[config.mk]
export PLATFORM = ihp-sg13g2
export DESIGN_NAME = rf_wb_scheduler
export DESIGN_NICKNAME = d
export VERILOG_FILES = /design/src/rtl/rf_pkg.sv /design/src/rtl/rf_wb_fifo.sv /design/src/rtl/rf_wb_scheduler.sv
export SDC_FILE = /design/constraint.sdc
export NUM_CORES = 1
export LEC_CHECK = 0
export BUFFER_PORTS_ARGS = -buffer_cell sg13g2_buf_4
export CORE_ASPECT_RATIO = 0.5
export CORE_UTILIZATION = 45
export CTS_CLUSTER_DIAMETER = 80
export DETAILED_ROUTE_END_ITERATION = 8
export GPL_ROUTABILITY_DRIVEN = 0
export HOLD_SLACK_MARGIN = 0.15
export PLACE_DENSITY = 0.66
export SYNTH_ARGS = -nofsm -noshare
export SYNTH_HDL_FRONTEND = slang
export SYNTH_SLANG_ARGS = --single-unit
[constraint.sdc]
create_clock -name clk -period 2.28 [get_ports clk]
set_clock_uncertainty 0.1 [all_clocks]
set_input_delay 0.456 -clock clk [delete_from_list [all_inputs] [get_ports clk]]
set_output_delay 0.456 -clock clk [all_outputs]
set_load 0.02 [all_outputs]
[src/rtl/rf_pkg.sv]
// Shared constants and types for the register-file writeback scheduler.
package rf_pkg;

    localparam int RF_ADDR_WIDTH = 5;
    localparam int RF_DATA_WIDTH = 32;

    typedef struct packed {
        logic [RF_ADDR_WIDTH-1:0] addr;
        logic [RF_DATA_WIDTH-1:0] data;
    } wb_req_t;

    // Width needed to hold an occupancy count in 0..depth.
    function automatic int count_width(input int depth);
        return $clog2(depth + 1);
    endfunction

endpackage

[src/rtl/rf_wb_fifo.sv]
// Circular buffer of {addr, data} entries: up to two pushes and one pop per cycle.
// The pop is implicit: the head drains on every edge where the buffer is not empty.
module rf_wb_fifo
    import rf_pkg::*;
#(
    parameter int ADDR_WIDTH = RF_ADDR_WIDTH,
    parameter int DATA_WIDTH = RF_DATA_WIDTH,
    parameter int DEPTH      = 4,
    localparam int PW        = $clog2(DEPTH),
    localparam int CW        = count_width(DEPTH)
) (
    input  logic                  clk,
    input  logic                  rst_n,
    input  logic [1:0]            push_n,
    input  logic [ADDR_WIDTH-1:0] push0_addr,
    input  logic [DATA_WIDTH-1:0] push0_data,
    input  logic [ADDR_WIDTH-1:0] push1_addr,
    input  logic [DATA_WIDTH-1:0] push1_data,
    output logic [CW-1:0]         count,
    output logic [ADDR_WIDTH-1:0] head_addr,
    output logic [DATA_WIDTH-1:0] head_data,
    output logic [DEPTH-1:0]      occupied,
    output logic [ADDR_WIDTH-1:0] entry_addr [DEPTH]
);

    logic [ADDR_WIDTH-1:0] addr_mem [DEPTH];
    logic [DATA_WIDTH-1:0] data_mem [DEPTH];
    logic [PW-1:0]         rd_ptr;
    logic [PW-1:0]         wr_ptr;
    logic                  pop;

    assign pop = (count != '0);

    always_ff @(posedge clk or negedge rst_n) begin
        if (!rst_n) begin
            rd_ptr <= '0;
            wr_ptr <= '0;
            count  <= '0;
            // NOTE: storage is cleared on reset because the head slot drives rf_addr/rf_wd, which must read 0 out of reset.
            for (int i = 0; i < DEPTH; i++) begin
                addr_mem[i] <= '0;
                data_mem[i] <= '0;
            end
        end else begin
            // NOTE: non-blocking throughout so every register sees pre-edge values, independent of statement order.
            if (push_n != 2'd0) begin
                addr_mem[wr_ptr] <= push0_addr;
                data_mem[wr_ptr] <= push0_data;
            end
            if (push_n == 2'd2) begin
                addr_mem[wr_ptr + PW'(1)] <= push1_addr;
                data_mem[wr_ptr + PW'(1)] <= push1_data;
            end
            wr_ptr <= wr_ptr + PW'(push_n);
            if (pop) rd_ptr <= rd_ptr + PW'(1);
            count <= count + CW'(push_n) - CW'(pop);
        end
    end

    assign head_addr  = addr_mem[rd_ptr];
    assign head_data  = data_mem[rd_ptr];
    assign entry_addr = addr_mem;

    // Slot i is live when its distance from the head (mod DEPTH) is below count.
    always_comb begin
        // NOTE: default assignment first so no path through this block can infer a latch.
        occupied = '0;
        for (int i = 0; i < DEPTH; i++) begin
            occupied[i] = CW'(PW'(PW'(i) - rd_ptr)) < count;
        end
    end

endmodule

[src/rtl/rf_wb_scheduler.sv]
// Merges two writeback lanes (A older, B younger) onto one register-file write port,
// dropping x0 writes and same-register A writes shadowed by B, with pending-write busy checks.
module rf_wb_scheduler
    import rf_pkg::*;
#(
    parameter int ADDR_WIDTH = RF_ADDR_WIDTH,
    parameter int DATA_WIDTH = RF_DATA_WIDTH,
    parameter int DEPTH      = 4
) (
    input  logic                          clk,
    input  logic                          rst_n,
    input  logic                          a_valid,
    input  logic [ADDR_WIDTH-1:0]         a_addr,
    input  logic [DATA_WIDTH-1:0]         a_data,
    output logic                          a_ready,
    input  logic                          b_valid,
    input  logic [ADDR_WIDTH-1:0]         b_addr,
    input  logic [DATA_WIDTH-1:0]         b_data,
    output logic                          b_ready,
    output logic                          rf_we,
    output logic [ADDR_WIDTH-1:0]         rf_addr,
    output logic [DATA_WIDTH-1:0]         rf_wd,
    input  logic [ADDR_WIDTH-1:0]         chk_addr1,
    input  logic [ADDR_WIDTH-1:0]         chk_addr2,
    output logic                          chk_busy1,
    output logic                          chk_busy2,
    output logic [count_width(DEPTH)-1:0] q_count,
    output logic                          q_empty
);

    localparam int CW = count_width(DEPTH);

    logic                  ready;
    logic                  a_acc;
    logic                  b_acc;
    logic                  a_keep;
    logic                  b_keep;
    logic [1:0]            push_n;
    logic [ADDR_WIDTH-1:0] push0_addr;
    logic [DATA_WIDTH-1:0] push0_data;
    logic [CW-1:0]         count;
    logic [DEPTH-1:0]      occupied;
    logic [ADDR_WIDTH-1:0] entry_addr [DEPTH];

    // Room for a full pair is kept at all times, so ready depends on state only.
    assign ready   = (count <= CW'(DEPTH - 2));
    assign a_ready = ready;
    assign b_ready = ready;

    assign a_acc  = a_valid && ready;
    assign b_acc  = b_valid && ready;
    assign b_keep = b_acc && (b_addr != '0);
    assign a_keep = a_acc && (a_addr != '0) && !(b_acc && (b_addr == a_addr));

    // Kept requests are packed so the older one always lands at wr_ptr.
    assign push_n     = {1'b0, a_keep} + {1'b0, b_keep};
    assign push0_addr = a_keep ? a_addr : b_addr;
    assign push0_data = a_keep ? a_data : b_data;

    rf_wb_fifo #(
        .ADDR_WIDTH (ADDR_WIDTH),
        .DATA_WIDTH (DATA_WIDTH),
        .DEPTH      (DEPTH)
    ) u_fifo (
        .clk        (clk),
        .rst_n      (rst_n),
        .push_n     (push_n),
        .push0_addr (push0_addr),
        .push0_data (push0_data),
        .push1_addr (b_addr),
        .push1_data (b_data),
        .count      (count),
        .head_addr  (rf_addr),
        .head_data  (rf_wd),
        .occupied   (occupied),
        .entry_addr (entry_addr)
    );

    assign rf_we   = (count != '0);
    assign q_count = count;
    assign q_empty = (count == '0);

    always_comb begin
        chk_busy1 = 1'b0;
        chk_busy2 = 1'b0;
        for (int i = 0; i < DEPTH; i++) begin
            if (occupied[i] && (entry_addr[i] == chk_addr1)) chk_busy1 = 1'b1;
            if (occupied[i] && (entry_addr[i] == chk_addr2)) chk_busy2 = 1'b1;
        end
        if (chk_addr1 == '0) chk_busy1 = 1'b0;
        if (chk_addr2 == '0) chk_busy2 = 1'b0;
    end

endmodule

==> results of run 1 <==
-- final cells by class --
type	instances	area (um2)
clock buffers	49	1500
clock inverters	5	27.2
fillers	1912	15800
inverters	177	963
multi-input cells	536	6960
flip-flops and latches	155	7590
repair buffers	264	3080
-- placed cells by master (no fill, tap or decap), drive strengths merged, types with 7 or more instances in the layout --
| master | netlist | layout |
|---|---|---|
| nand3 | 18 | 18 |
| nor2 | 73 | 73 |
| dfrbpq | 155 | 155 |
| and2 | 7 | 7 |
| xor2 | 26 | 26 |
| xnor2 | 25 | 25 |
| inv | 177 | 182 |
| mux2 | 38 | 38 |
| buf | 88 | 313 |
| nand2b | 11 | 11 |
| nand2 | 23 | 23 |
| mux4 | 37 | 37 |
| a221oi | 60 | 60 |
| o21ai | 90 | 90 |
| nor3 | 15 | 15 |
| nor4 | 9 | 9 |
| a22oi | 90 | 90 |
-- Yosys cell counts, drive strengths merged (11+ instances only) --
| cell type | n | share of area (%) |
|---|---|---|
| nand2 | 23 | 1.0 |
| nand3 | 18 | 0.98 |
| nand2b | 11 | 0.60 |
| inv | 177 | 5.8 |
| mux4 | 37 | 8.5 |
| o21ai | 90 | 4.9 |
| buf | 88 | 6.8 |
| nor3 | 15 | 0.82 |
| xnor2 | 25 | 2.2 |
| a22oi | 90 | 5.9 |
| dfrbpq | 155 | 46 |
| mux2 | 38 | 4.2 |
| a221oi | 60 | 5.2 |
| xor2 | 26 | 2.3 |
| nor2 | 73 | 3.2 |
-- registers in the layout (all words and copies together), names as in the netlist --
name	cells
u_fifo.data_mem	128
u_fifo.entry_addr	20
u_fifo.count	3
u_fifo.rd_ptr	2
u_fifo.wr_ptr	2
-- through the flow --
step	worst slack, ns	utilization (%)	cells	TNS (ns)	total power [uW]
final	0.139	56.0	1186	0	14700
after global routing	0.0199	56.0	1186	0	15400
after CTS	0.0987	56.0	1186	0	14700
after detailed placement	-0.0439	51.7	1132	-0.248	11700
after global placement	0.00678	51.7	1132	0	11600
after floorplan	0.487	-	956	0	9720
-- cells by family (layout without fill, tap and decap cells) --
| kind of cell | Yosys count | after routing | share of synthesized area, % |
|---|---|---|---|
| buffers and inverters | 265 | 495 | 12.6 |
| flip-flops | 155 | 155 | 45.6 |
| AND/OR/NAND/NOR | 161 | 161 | 8.05 |
| XOR/XNOR | 51 | 51 | 4.45 |
| multiplexers | 75 | 75 | 12.6 |
| AO/OA/AOI/OAI | 249 | 249 | 16.7 |
-- tightest hold or removal path: stages --
cell and delay, ns:
buf_4 0.07, inv_1 0.03, a221oi_1 0.06
-- routing by layer --
metal	global-route usage, %	vias up	part of all wire [%]
Metal3	15.1	254	43
Metal4	0	4	3.5
Metal2	24.8	3803	54
Metal1	-	3953	-
Metal5	0	-	0.028
-- worst min-delay path by stage --
stage | startpoint | endpoint | slack (ns) | cells past startpoint
finish | b_data[6] | u_fifo.data_mem[102] | 0.18 | 3
global route | b_data[0] | u_fifo.data_mem[32] | 0.15 | 3
CTS | b_data[0] | u_fifo.data_mem[32] | 0.15 | 3
detailed placement | u_fifo.data_mem[101] | u_fifo.data_mem[101] | 0.19 | 2
global placement | u_fifo.data_mem[101] | u_fifo.data_mem[101] | 0.19 | 2
floorplan | u_fifo.data_mem[69] | u_fifo.data_mem[69] | 0.18 | 2
-- power by group through the flow --
stage	Combinational, uW	Clock, uW	Sequential [uW]
global route	6120	3180	6110
floorplan	3870	0	5850
finish	5650	3050	6010
global placement	5570	0	5990
detailed placement	5640	0	6030
CTS	5670	3060	6010
==> key figures, run 1 <==
Run status
  • Outcome: finished, violations left
  • Failing checks: max-fanout violations

CTS
  • Post-CTS sizing: 0
  • CTS tree: done
  • CTS clock-pin slew for the worst setup and hold paths: 0.03 ns
  • Post-CTS setup buffer count: 0
  • Root Driver: buf_8
  • Latest clock arrival within the worst-skew pair: 0.37 ns
  • H-tree Lvls: 5
  • Maximum clock path buffer count: 3
  • Cts bufs inserted: 49
  • Hold_buf cts: 0
  • Clk sinks: 155

Timing
  • Final Hold Vio Count: 0
  • RSZ-0062 raised after global routing: false
  • Least-Margin Pin Slew: 0.449 ns
  • Worst hold margin: 0.176 ns
  • Crit path time final: 2.14 ns
  • Max-fanout violation count: 1
  • Setup violations, final: 0
  • Max frequency: 467 MHz
  • Period utilization: 93.9%
  • Max-slew headroom: 82.1%
  • Final slew viol count: 0

Detailed routing
  • Metal4 wire length: 1360 um
  • Remaining DRCs: 0
  • Antenna viol nets, final: 0
  • WL Metal2: 20900 um
  • Drt wl/cell: 32.8 um
  • DR iter-0 viols: 576
  • DR pass1 iterations: 4
  • Metal3 wire len: 16700 um
  • Via count: 8014
  • Vias per inst: 6.76
  • Wirelength, routed: 38900 um

Worst setup path
  • Most common cell on crit path: buf_1
  • Largest stage delay on the critical path: 0.32 ns
  • Largest fanout on the critical path: 8
  • CP Capture Point: rf_wd[9]
  • CP Buf/Inv Count: 3
  • Type of origin of the critical path: flop
  • CP arrival: 1.59 ns
  • CP endpoint kind: output pin
  • R2R Setup Slk: 0.27 ns
  • Data required, critical path: 1.72 ns
  • FF-to-FF End: u_fifo.data_mem[57]
  • Critical path, cell by cell: buf_1, buf_1, mux4_1, buf_4
  • Reg-to-Reg Start: u_fifo.count[2]
  • Critical path's slowest cell: buf_1
  • Worst Reg-to-Reg Cells: 8
  • Worst Setup Path Type: flop to output pin
  • Critical path origin: u_fifo.rd_ptr[1]
  • Top delay family on crit path: buffers and inverters
  • Critical path depth: 4

Place
  • Area post-placement: 18600 um2
  • Post-DP HPWL: 29600 um
  • IO Port Bufs: 133

Power
  • Sequential cell fraction of total power: 40.9%
  • Switching Share: 30.0%
  • Combinational group share of total power: 38.4%
  • Pleak: 1.14 uW
  • Psw: 4410 uW
  • Cell Pwr Density: 731 nW/um2
  • Clock network fraction of total power: 20.7%
  • Pint: 10300 uW
  • VDD IR max: 17200 uV

Global route
  • GRT Util Overall: 9.70%
  • Initial antenna violation count: 0
  • Largest net degree at the start of global routing: 17
  • Gr ovfl total: 0
  • Vias in the first global route: 8285
  • First-pass GRT wire length: 59500 um

Finish
  • Diode count: 0
  • Fraction of layout cells with a size suffix above 1: 19.5%
  • Final Cell Area: 20100 um2
  • Area Growth Syn to Fin: 20.9%
  • Nets@finish: 1271

Die
  • Die ar.: 52500 um2
  • # Taps: 0
  • Core Area: 35900 um2
  • Num ports: 134
  • Die X: 307 um
  • Rows: 35
  • Die span in y: 171 um
  • Initial Util: 46.3%

Logic synthesis
  • Yosys reg bits: 155
  • Syn nets: 1044
  • Syn Std Cell Area: 16600 um2
  • Synth Warn #: 1
  • Syn Inst Count: 956
  • Library cells used by synthesis: 31
  • Ys flop type: dfrbpq_1
  • Mean area per synthesized cell: 17.4 um2
  • Seq/Total Area, Yosys: 45.6%

Job
  • Max-cap violations: 0

Hold path
  • Class of the tightest hold or removal check: primary input to flop
(Power assumes the default switching activity.)
==> inputs of run 2 (changes only) <==
==> constraint.sdc (replaced) <==
create_clock -name clk -period 2.28 [get_ports clk]
set_clock_uncertainty 0.1 [all_clocks]
set_input_delay 0.342 -clock clk [delete_from_list [all_inputs] [get_ports clk]]
set_output_delay 0.342 -clock clk [all_outputs]
set_load 0.02 [all_outputs]
==> run 2 against run 1 <==
The flow still finishes with violations (max-fanout violations). Register-to-register slack got worse by 0.04 ns. Design area rose by 3.4%. Final cell count rose by 3.6%. Combinational power rose by 1%. Clock power barely moved. Critical path depth rose by 6. First-iteration DRC count rose by 1.4%. Fmax fell by 4.1%. Critical endpoint is now u_fifo.entry_addr[7]. Largest cell class unchanged. Largest power group unchanged. Highest routed layer unchanged.
==> key figures, run 2 (synthesized netlist as in run 1, its figures left out) <==
Hold path
  • Hold Path End: u_fifo.data_mem[57]
  • Class of the tightest hold or removal check: flop to flop
  • Hold-critical path depth: 2 (-1)
  • Hold_sp: u_fifo.data_mem[57]

Die
  • Rows: 35 (unchanged)
  • Die span in y: 171 um (unchanged)
  • Die ar.: 52500 um2 (unchanged)
  • Initial Util: 46.3% (unchanged)
  • Core Area: 35900 um2 (unchanged)
  • Num ports: 134 (unchanged)
  • Die X: 307 um (unchanged)
  • # Taps: 0 (unchanged)

Run status
  • Failing checks: max-fanout violations
  • Outcome: finished, violations left

Detailed routing
  • Remaining DRCs: 0 (unchanged)
  • Drt wl/cell: 32.3 um (-1.5%)
  • Antenna viol nets, final: 0 (unchanged)
  • Via count: 8243 (+2.9%)
  • DR pass1 iterations: 5 (+1)
  • Vias per inst: 6.71 (-0.74%)
  • DR iter-0 viols: 584 (+1.4%)
  • Wirelength, routed: 39800 um (+2.1%)

Timing
  • Max-fanout violation count: 1 (unchanged)
  • Period utilization: 97.9% (+4.0 points)
  • Crit path time final: 2.23 ns (+0.0917 ns)
  • Final Hold Vio Count: 0 (unchanged)
  • RSZ-0062 raised after global routing: false
  • Max frequency: 448 MHz (-4.1%)
  • Setup violations, final: 0 (unchanged)
  • Least-Margin Pin Slew: 0.325 ns (-0.124 ns)
  • Final TNS setup: 0 ns (unchanged)
  • Final slew viol count: 0 (unchanged)
  • Max-slew headroom: 87.0% (+4.9 points)

Place
  • Post-DP HPWL: 29900 um (+0.91%)
  • Area post-placement: 18600 um2 (-0.20%)
  • IO Port Bufs: 133 (unchanged)

Worst setup path
  • Largest stage delay on the critical path: 0.40 ns (+0.08 ns)
  • Data required, critical path: 2.43 ns (+0.71 ns)
  • Worst Setup Path Type: primary input to flop
  • CP arrival: 2.38 ns (+0.79 ns)
  • Reg-to-Reg Start: u_fifo.count[1]
  • R2R Setup Slk: 0.23 ns (-0.04 ns)
  • Worst Reg-to-Reg Cells: 9 (+1)
  • Largest fanout on the critical path: 8 (unchanged)
  • CP endpoint kind: flop
  • Critical path, cell by cell: dlygate4sd3_1, buf_4, nor4_1, a221oi_1, buf_2, buf_1, and2_1, a21o_1, a221oi_1, dlygate4sd3_1
  • Critical path's slowest cell: dlygate4sd3_1
  • Type of origin of the critical path: primary input
  • FF-to-FF End: u_fifo.entry_addr[7]

Finish
  • Largest Register: u_fifo.data_mem
  • Fraction of layout cells with a size suffix above 1: 18.5% (-1.0 points)
  • Final Cell Area: 20800 um2 (+3.4%)
  • Area Growth Syn to Fin: 25.1%
  • Most common cell after layout, fill and taps aside: inv_1
  • Max reg flops: 128 (unchanged)
  • Nets@finish: 1314 (+3.4%)
  • Diode count: 0 (unchanged)
  • Most frequent cells in the layout: 182 x inv_1, 155 x dfrbpq_1, 137 x buf_4
  • Fill count: 1850 (-3.2%)

CTS
  • CTS tree: done
  • Root Driver: buf_8
  • H-tree Lvls: 5 (unchanged)
  • Clk sinks: 155 (unchanged)
  • Maximum clock path buffer count: 3 (unchanged)
  • Latest clock arrival within the worst-skew pair: 0.37 ns (about the same)
  • Cts bufs inserted: 49 (unchanged)
  • CTS clock-pin slew for the worst setup and hold paths: 0.02 ns (about the same)

Global route
  • Largest net degree at the start of global routing: 17 (unchanged)
  • Initial antenna violation count: 0 (unchanged)
  • Gr ovfl total: 0 (unchanged)
  • GRT Util Overall: 9.92% (+0.22 points)
  • First-pass GRT wire length: 61300 um (+3.1%)
  • Vias in the first global route: 8468 (+2.2%)

Power
  • VDD IR max: 10000 uV (-42%)
  • Cell Pwr Density: 709 nW/um2 (-3.0%)
  • Pwr Total: 14800 uW (+0.37%)
  • Pleak: 1.11 uW (-2.5%)

Job
  • Max-cap violations: 0 (unchanged)
run 2: cell count changes in the layout (fill, tap and decap cells not counted):
| cell | change |
|---|---|
| buf_2 | -4 |
| nor3_2 | +1 |
| nor3_1 | -1 |
| nor4_1 | -1 |
| buf_4 | -3 |
| a21oi_2 | +1 |
| dlygate4sd3_1 | +42 |
| nor4_2 | +1 |
| a21oi_1 | -1 |
| buf_1 | +8 |
run 2: critical path, delay by kind of cell:
family	cells	cell delay, ns
buffers and inverters	5	1.11
AO/OA/AOI/OAI	3	0.48
AND/OR/NAND/NOR	2	0.43
run 2: metrics by stage:
stage	setup slack [ns]	hold slack, ns	util [%]	cells
after global routing	0.00611	0.197	57.9	1229
final	0.0469	0.199	57.9	1229
after detailed placement	0.0724	0.190	51.6	1131
after floorplan	0.601	0.176	-	956
after CTS	0.0240	0.191	57.8	1227
after global placement	0.121	0.186	51.6	1131
run 2: worst max-delay path by stage:
stage / endpoint / slack, ns / cells past startpoint / start
2_1_floorplan: u_fifo.data_mem[120] / 0.60 / 11 / b_addr[2]
3_3_place_gp: u_fifo.data_mem[81] / 0.12 / 9 / b_addr[3]
3_5_place_dp: u_fifo.data_mem[3] / 0.07 / 9 / b_addr[0]
4_1_cts: u_fifo.entry_addr[7] / 0.02 / 9 / u_fifo.count[1]
5_1_grt: u_fifo.entry_addr[7] / 0.006 / 10 / a_addr[0]
6_report: u_fifo.entry_addr[7] / 0.05 / 10 / a_addr[0]
run 2: what timing repair did:
action / in CTS / in global routing
setup endpoints to repair: 0 / 92
endpoints found under the hold margin: 145 / 0
resized for setup: 0 / 3
hold buffers: 42 / 0
setup buffers: 0 / 2
run 2: routing by layer:
metal / GRT usage, % / vias to the layer above / wire (um)
Metal4: 0.258 / 2 / 1910
Metal3: 15.4 / 316 / 17100
Metal5: 0 / - / 5
Metal2: 25.2 / 3897 / 20800
Metal1: - / 4028 / -
run 2: layout make-up:
cell class                      instances  area (um2)  area share (%)
Sequential cell                       155        7590            36.5
Multi-Input combinational cell        536        6980            33.5
Timing Repair Buffer                  307        3750            18.0
Clock buffer                           49        1500            7.23
Inverter                              177         963            4.63
Clock inverter                          5        27.2           0.131
run 2: where the power goes:
group	internal, uW	switching (uW)
Combinational	2760	2950
Sequential	5480	528
Clock	2090	954
==> inputs of run 3 (changes only) <==
- PLACE_DENSITY: 0.66 -> 0.68
- clock period: 2.28 -> 1.8 ns (I/O delays scaled with it)
==> run 3 against run 2 <==
The run still ends with max-fanout violations unresolved. Register-to-register slack got worse by 0.12 ns. Largest cell class unchanged. Non-clock buffer count rose by 41. Critical path type unchanged. Global-route usage rose by 0.055 points. Sequential share of layout area fell by 1.5 points. Final cell count rose by 3.3%. Combinational power rose by 34%. Sequential cell count did not move. Utilization rose by 2.6 points. Total power rose by 30%. Design area rose by 4.6%. Via count rose by 2.1%. Highest routed layer unchanged. Clock power rose by 26%.
==> key figures, run 3 (synthesized netlist as in run 1, its figures left out) <==
Run status
  • Outcome: finished, violations left
  • Failing checks: max-fanout violations

Power
  • Pleak: 1.08 uW (-2.7%)
  • Clock network fraction of total power: 20.0% (-0.6 points)
  • Pwr Total: 19100 uW (+30%)
  • Switching Share: 29.4% (-0.62 points)
  • Pint: 13500 uW (+31%)
  • Sequential cell fraction of total power: 39.9% (-0.8 points)
  • VDD IR max: 12400 uV (+24%)
  • Cell Pwr Density: 879 nW/um2 (+24%)
  • Combinational group share of total power: 40.0% (+1.3 points)
  • Psw: 5630 uW (+27%)

CTS
  • Clk sinks: 155 (unchanged)
  • Cts bufs inserted: 49 (unchanged)
  • CTS clock-pin slew for the worst setup and hold paths: 0.02 ns (about the same)
  • Maximum clock path buffer count: 3 (unchanged)
  • Latest clock arrival within the worst-skew pair: 0.37 ns (about the same)
  • H-tree Lvls: 5 (unchanged)
  • Root Driver: buf_8
  • CTS tree: done

Detailed routing
  • Drt wl/cell: 31.4 um (-3.0%)
  • Remaining DRCs: 0 (unchanged)
  • Wirelength, routed: 39900 um (+0.26%)
  • DR iter-0 viols: 570 (-2.4%)
  • DR pass1 iterations: 5 (unchanged)
  • Antenna viol nets, final: 0 (unchanged)
  • Via count: 8418 (+2.1%)
  • Vias per inst: 6.63 (-1.2%)

Die
  • Num ports: 134 (unchanged)
  • Die X: 307 um (unchanged)
  • Core Area: 35900 um2 (unchanged)
  • Die ar.: 52500 um2 (unchanged)
  • # Taps: 0 (unchanged)
  • Initial Util: 46.3% (unchanged)
  • Die span in y: 171 um (unchanged)
  • Rows: 35 (unchanged)

Worst setup path
  • Top delay family on crit path: buffers and inverters
  • Largest fanout on the critical path: 8 (unchanged)
  • Data required, critical path: 1.92 ns (-0.51 ns)
  • Critical path, cell by cell: buf_4, dlygate4sd3_1, buf_1, nor4_2, and2_2, nor2_2, o21ai_1, buf_4, buf_1, nor2_1, a221oi_1
  • R2R Setup Slk: 0.11 ns (-0.12 ns)
  • CP Buf/Inv Count: 5 (unchanged)
  • Largest stage delay on the critical path: 0.37 ns (-0.03 ns)
  • Critical path's slowest cell: dlygate4sd3_1
  • CP endpoint kind: flop
  • Type of origin of the critical path: primary input
  • Worst Setup Path Type: primary input to flop
  • CP arrival: 1.85 ns (-0.53 ns)

Finish
  • Largest Register: u_fifo.data_mem
  • Fraction of layout cells with a size suffix above 1: 22.3% (+3.8 points)
  • Nets@finish: 1355 (+3.1%)
  • Area Growth Syn to Fin: 30.8%
  • Max reg flops: 128 (unchanged)
  • Area of the multi-input gates: 7020 um2 (+0.62%)
  • Most common cell after layout, fill and taps aside: inv_1
  • Fin util: 60.6% (+2.6 points)
  • Most frequent cells in the layout: 181 x inv_1, 158 x buf_4, 149 x dfrbpq_1
  • Final Cell Area: 21800 um2 (+4.6%)
  • Sequential Area: 7600 um2 (+0.14%)
  • Diode count: 0 (unchanged)
  • Fill count: 1736 (-6.2%)

Global route
  • Largest net degree at the start of global routing: 17 (unchanged)
  • Initial antenna violation count: 0 (unchanged)
  • Vias in the first global route: 8713 (+2.9%)
  • GRT Util Overall: 9.97% (+0.055 points)
  • First-pass GRT wire length: 61700 um (+0.67%)
  • Gr ovfl total: 0 (unchanged)

Place
  • IO Port Bufs: 133 (unchanged)
  • Post-DP HPWL: 29200 um (-2.2%)
  • Area post-placement: 19000 um2 (+2.4%)

Timing
  • Setup violations, final: 0 (unchanged)
  • Period utilization: 96.3%
  • Least-Margin Pin Slew: 0.301 ns (-0.0240 ns)
  • RSZ-0062 raised after global routing: true
  • Crit path time final: 1.73 ns
  • Max frequency: 577 MHz
  • Final Hold Vio Count: 0 (unchanged)
  • Max-fanout violation count: 1 (unchanged)
  • Max-slew headroom: 88.0% (+0.96 points)
  • Final slew viol count: 0 (unchanged)

Hold path
  • Class of the tightest hold or removal check: primary input to flop

Job
  • Max-cap violations: 0 (unchanged)
run 3: cell types whose count changed in the layout (fill, tap and decap cells not counted), moves of 3 or more:
cell	change
buf_1	-21
buf_4	+21
dlygate4sd3_1	+21
buf_8	+15
dfrbpq_1	-6
dfrbpq_2	+6
buf_2	+5
nor4_1	-3
nor4_2	+3
run 3: metal layers:
layer	vias up	track usage (%)	routed length [um]
Metal4	6	0.575	2390
Metal2	3941	25.6	20900
Metal1	4117	-	-
Metal3	354	15.0	16500
Metal5	-	0	58
run 3: power by group through the flow:
stage	clock [uW]	sequential [uW]	combinational (uW)
after CTS	3830	7630	7570
after global routing	4010	7770	8270
final	3830	7640	7660
after detailed placement	0	7650	7380
after floorplan	0	7400	4900
after global placement	0	7610	7270
run 3: tightest hold or removal path, delay by kind of cell:
kind	cells	cell delay (ns)
and+or+nand+nor	1	0.08
muxes	1	0.16
buffers and inverters	1	0.06
AOI/OAI and AO/OA	1	0.04
run 3: repair_timing:
| item | 4_1_cts | 5_1_grt |
|---|---|---|
| setup endpoints to repair | 38 | 153 |
| pin swaps | 1 | 13 |
| setup buffers | 0 | 8 |
| gates resized for setup | 13 | 25 |
| endpoints found under the hold margin | 140 | 0 |
| hold buffers | 63 | 0 |
run 3: final timing paths:
check	from	endpoint	cells past startpoint
setup / recovery	b_addr[2]	u_fifo.entry_addr[17]	11
hold / removal	a_data[13]	u_fifo.data_mem[45]	4
setup reg to reg	u_fifo.count[1]	u_fifo.data_mem[19]	10
hold reg to reg	u_fifo.data_mem[64]	u_fifo.data_mem[64]	2
max in group asynchronous	rst_n	u_fifo.data_mem[28]	4
min in group asynchronous	rst_n	u_fifo.data_mem[39]	2
run 3: stage by stage:
| stage | instances | setup TNS, ns | hold WS [ns] | worst slack, ns |
|---|---|---|---|---|
| 2_1_floorplan | 956 | 0 | 0.176 | 0.166 |
| 3_3_place_gp | 1147 | -2.23 | 0.188 | -0.0794 |
| 3_5_place_dp | 1147 | -4.09 | 0.188 | -0.137 |
| 4_1_cts | 1264 | -0.00839 | 0.150 | -0.00839 |
| 5_1_grt | 1270 | -0.0345 | 0.156 | -0.0161 |
| 6_report | 1270 | 0 | 0.167 | 0.0670 |
run 3: layout make-up:
cell class | instances | area share [%]
multi-input combinational | 536 | 32.3
clock inverter | 5 | 0.125
sequential | 155 | 34.9
clock buffer | 49 | 6.91
timing repair buffer | 348 | 21.3
inverter | 177 | 4.43
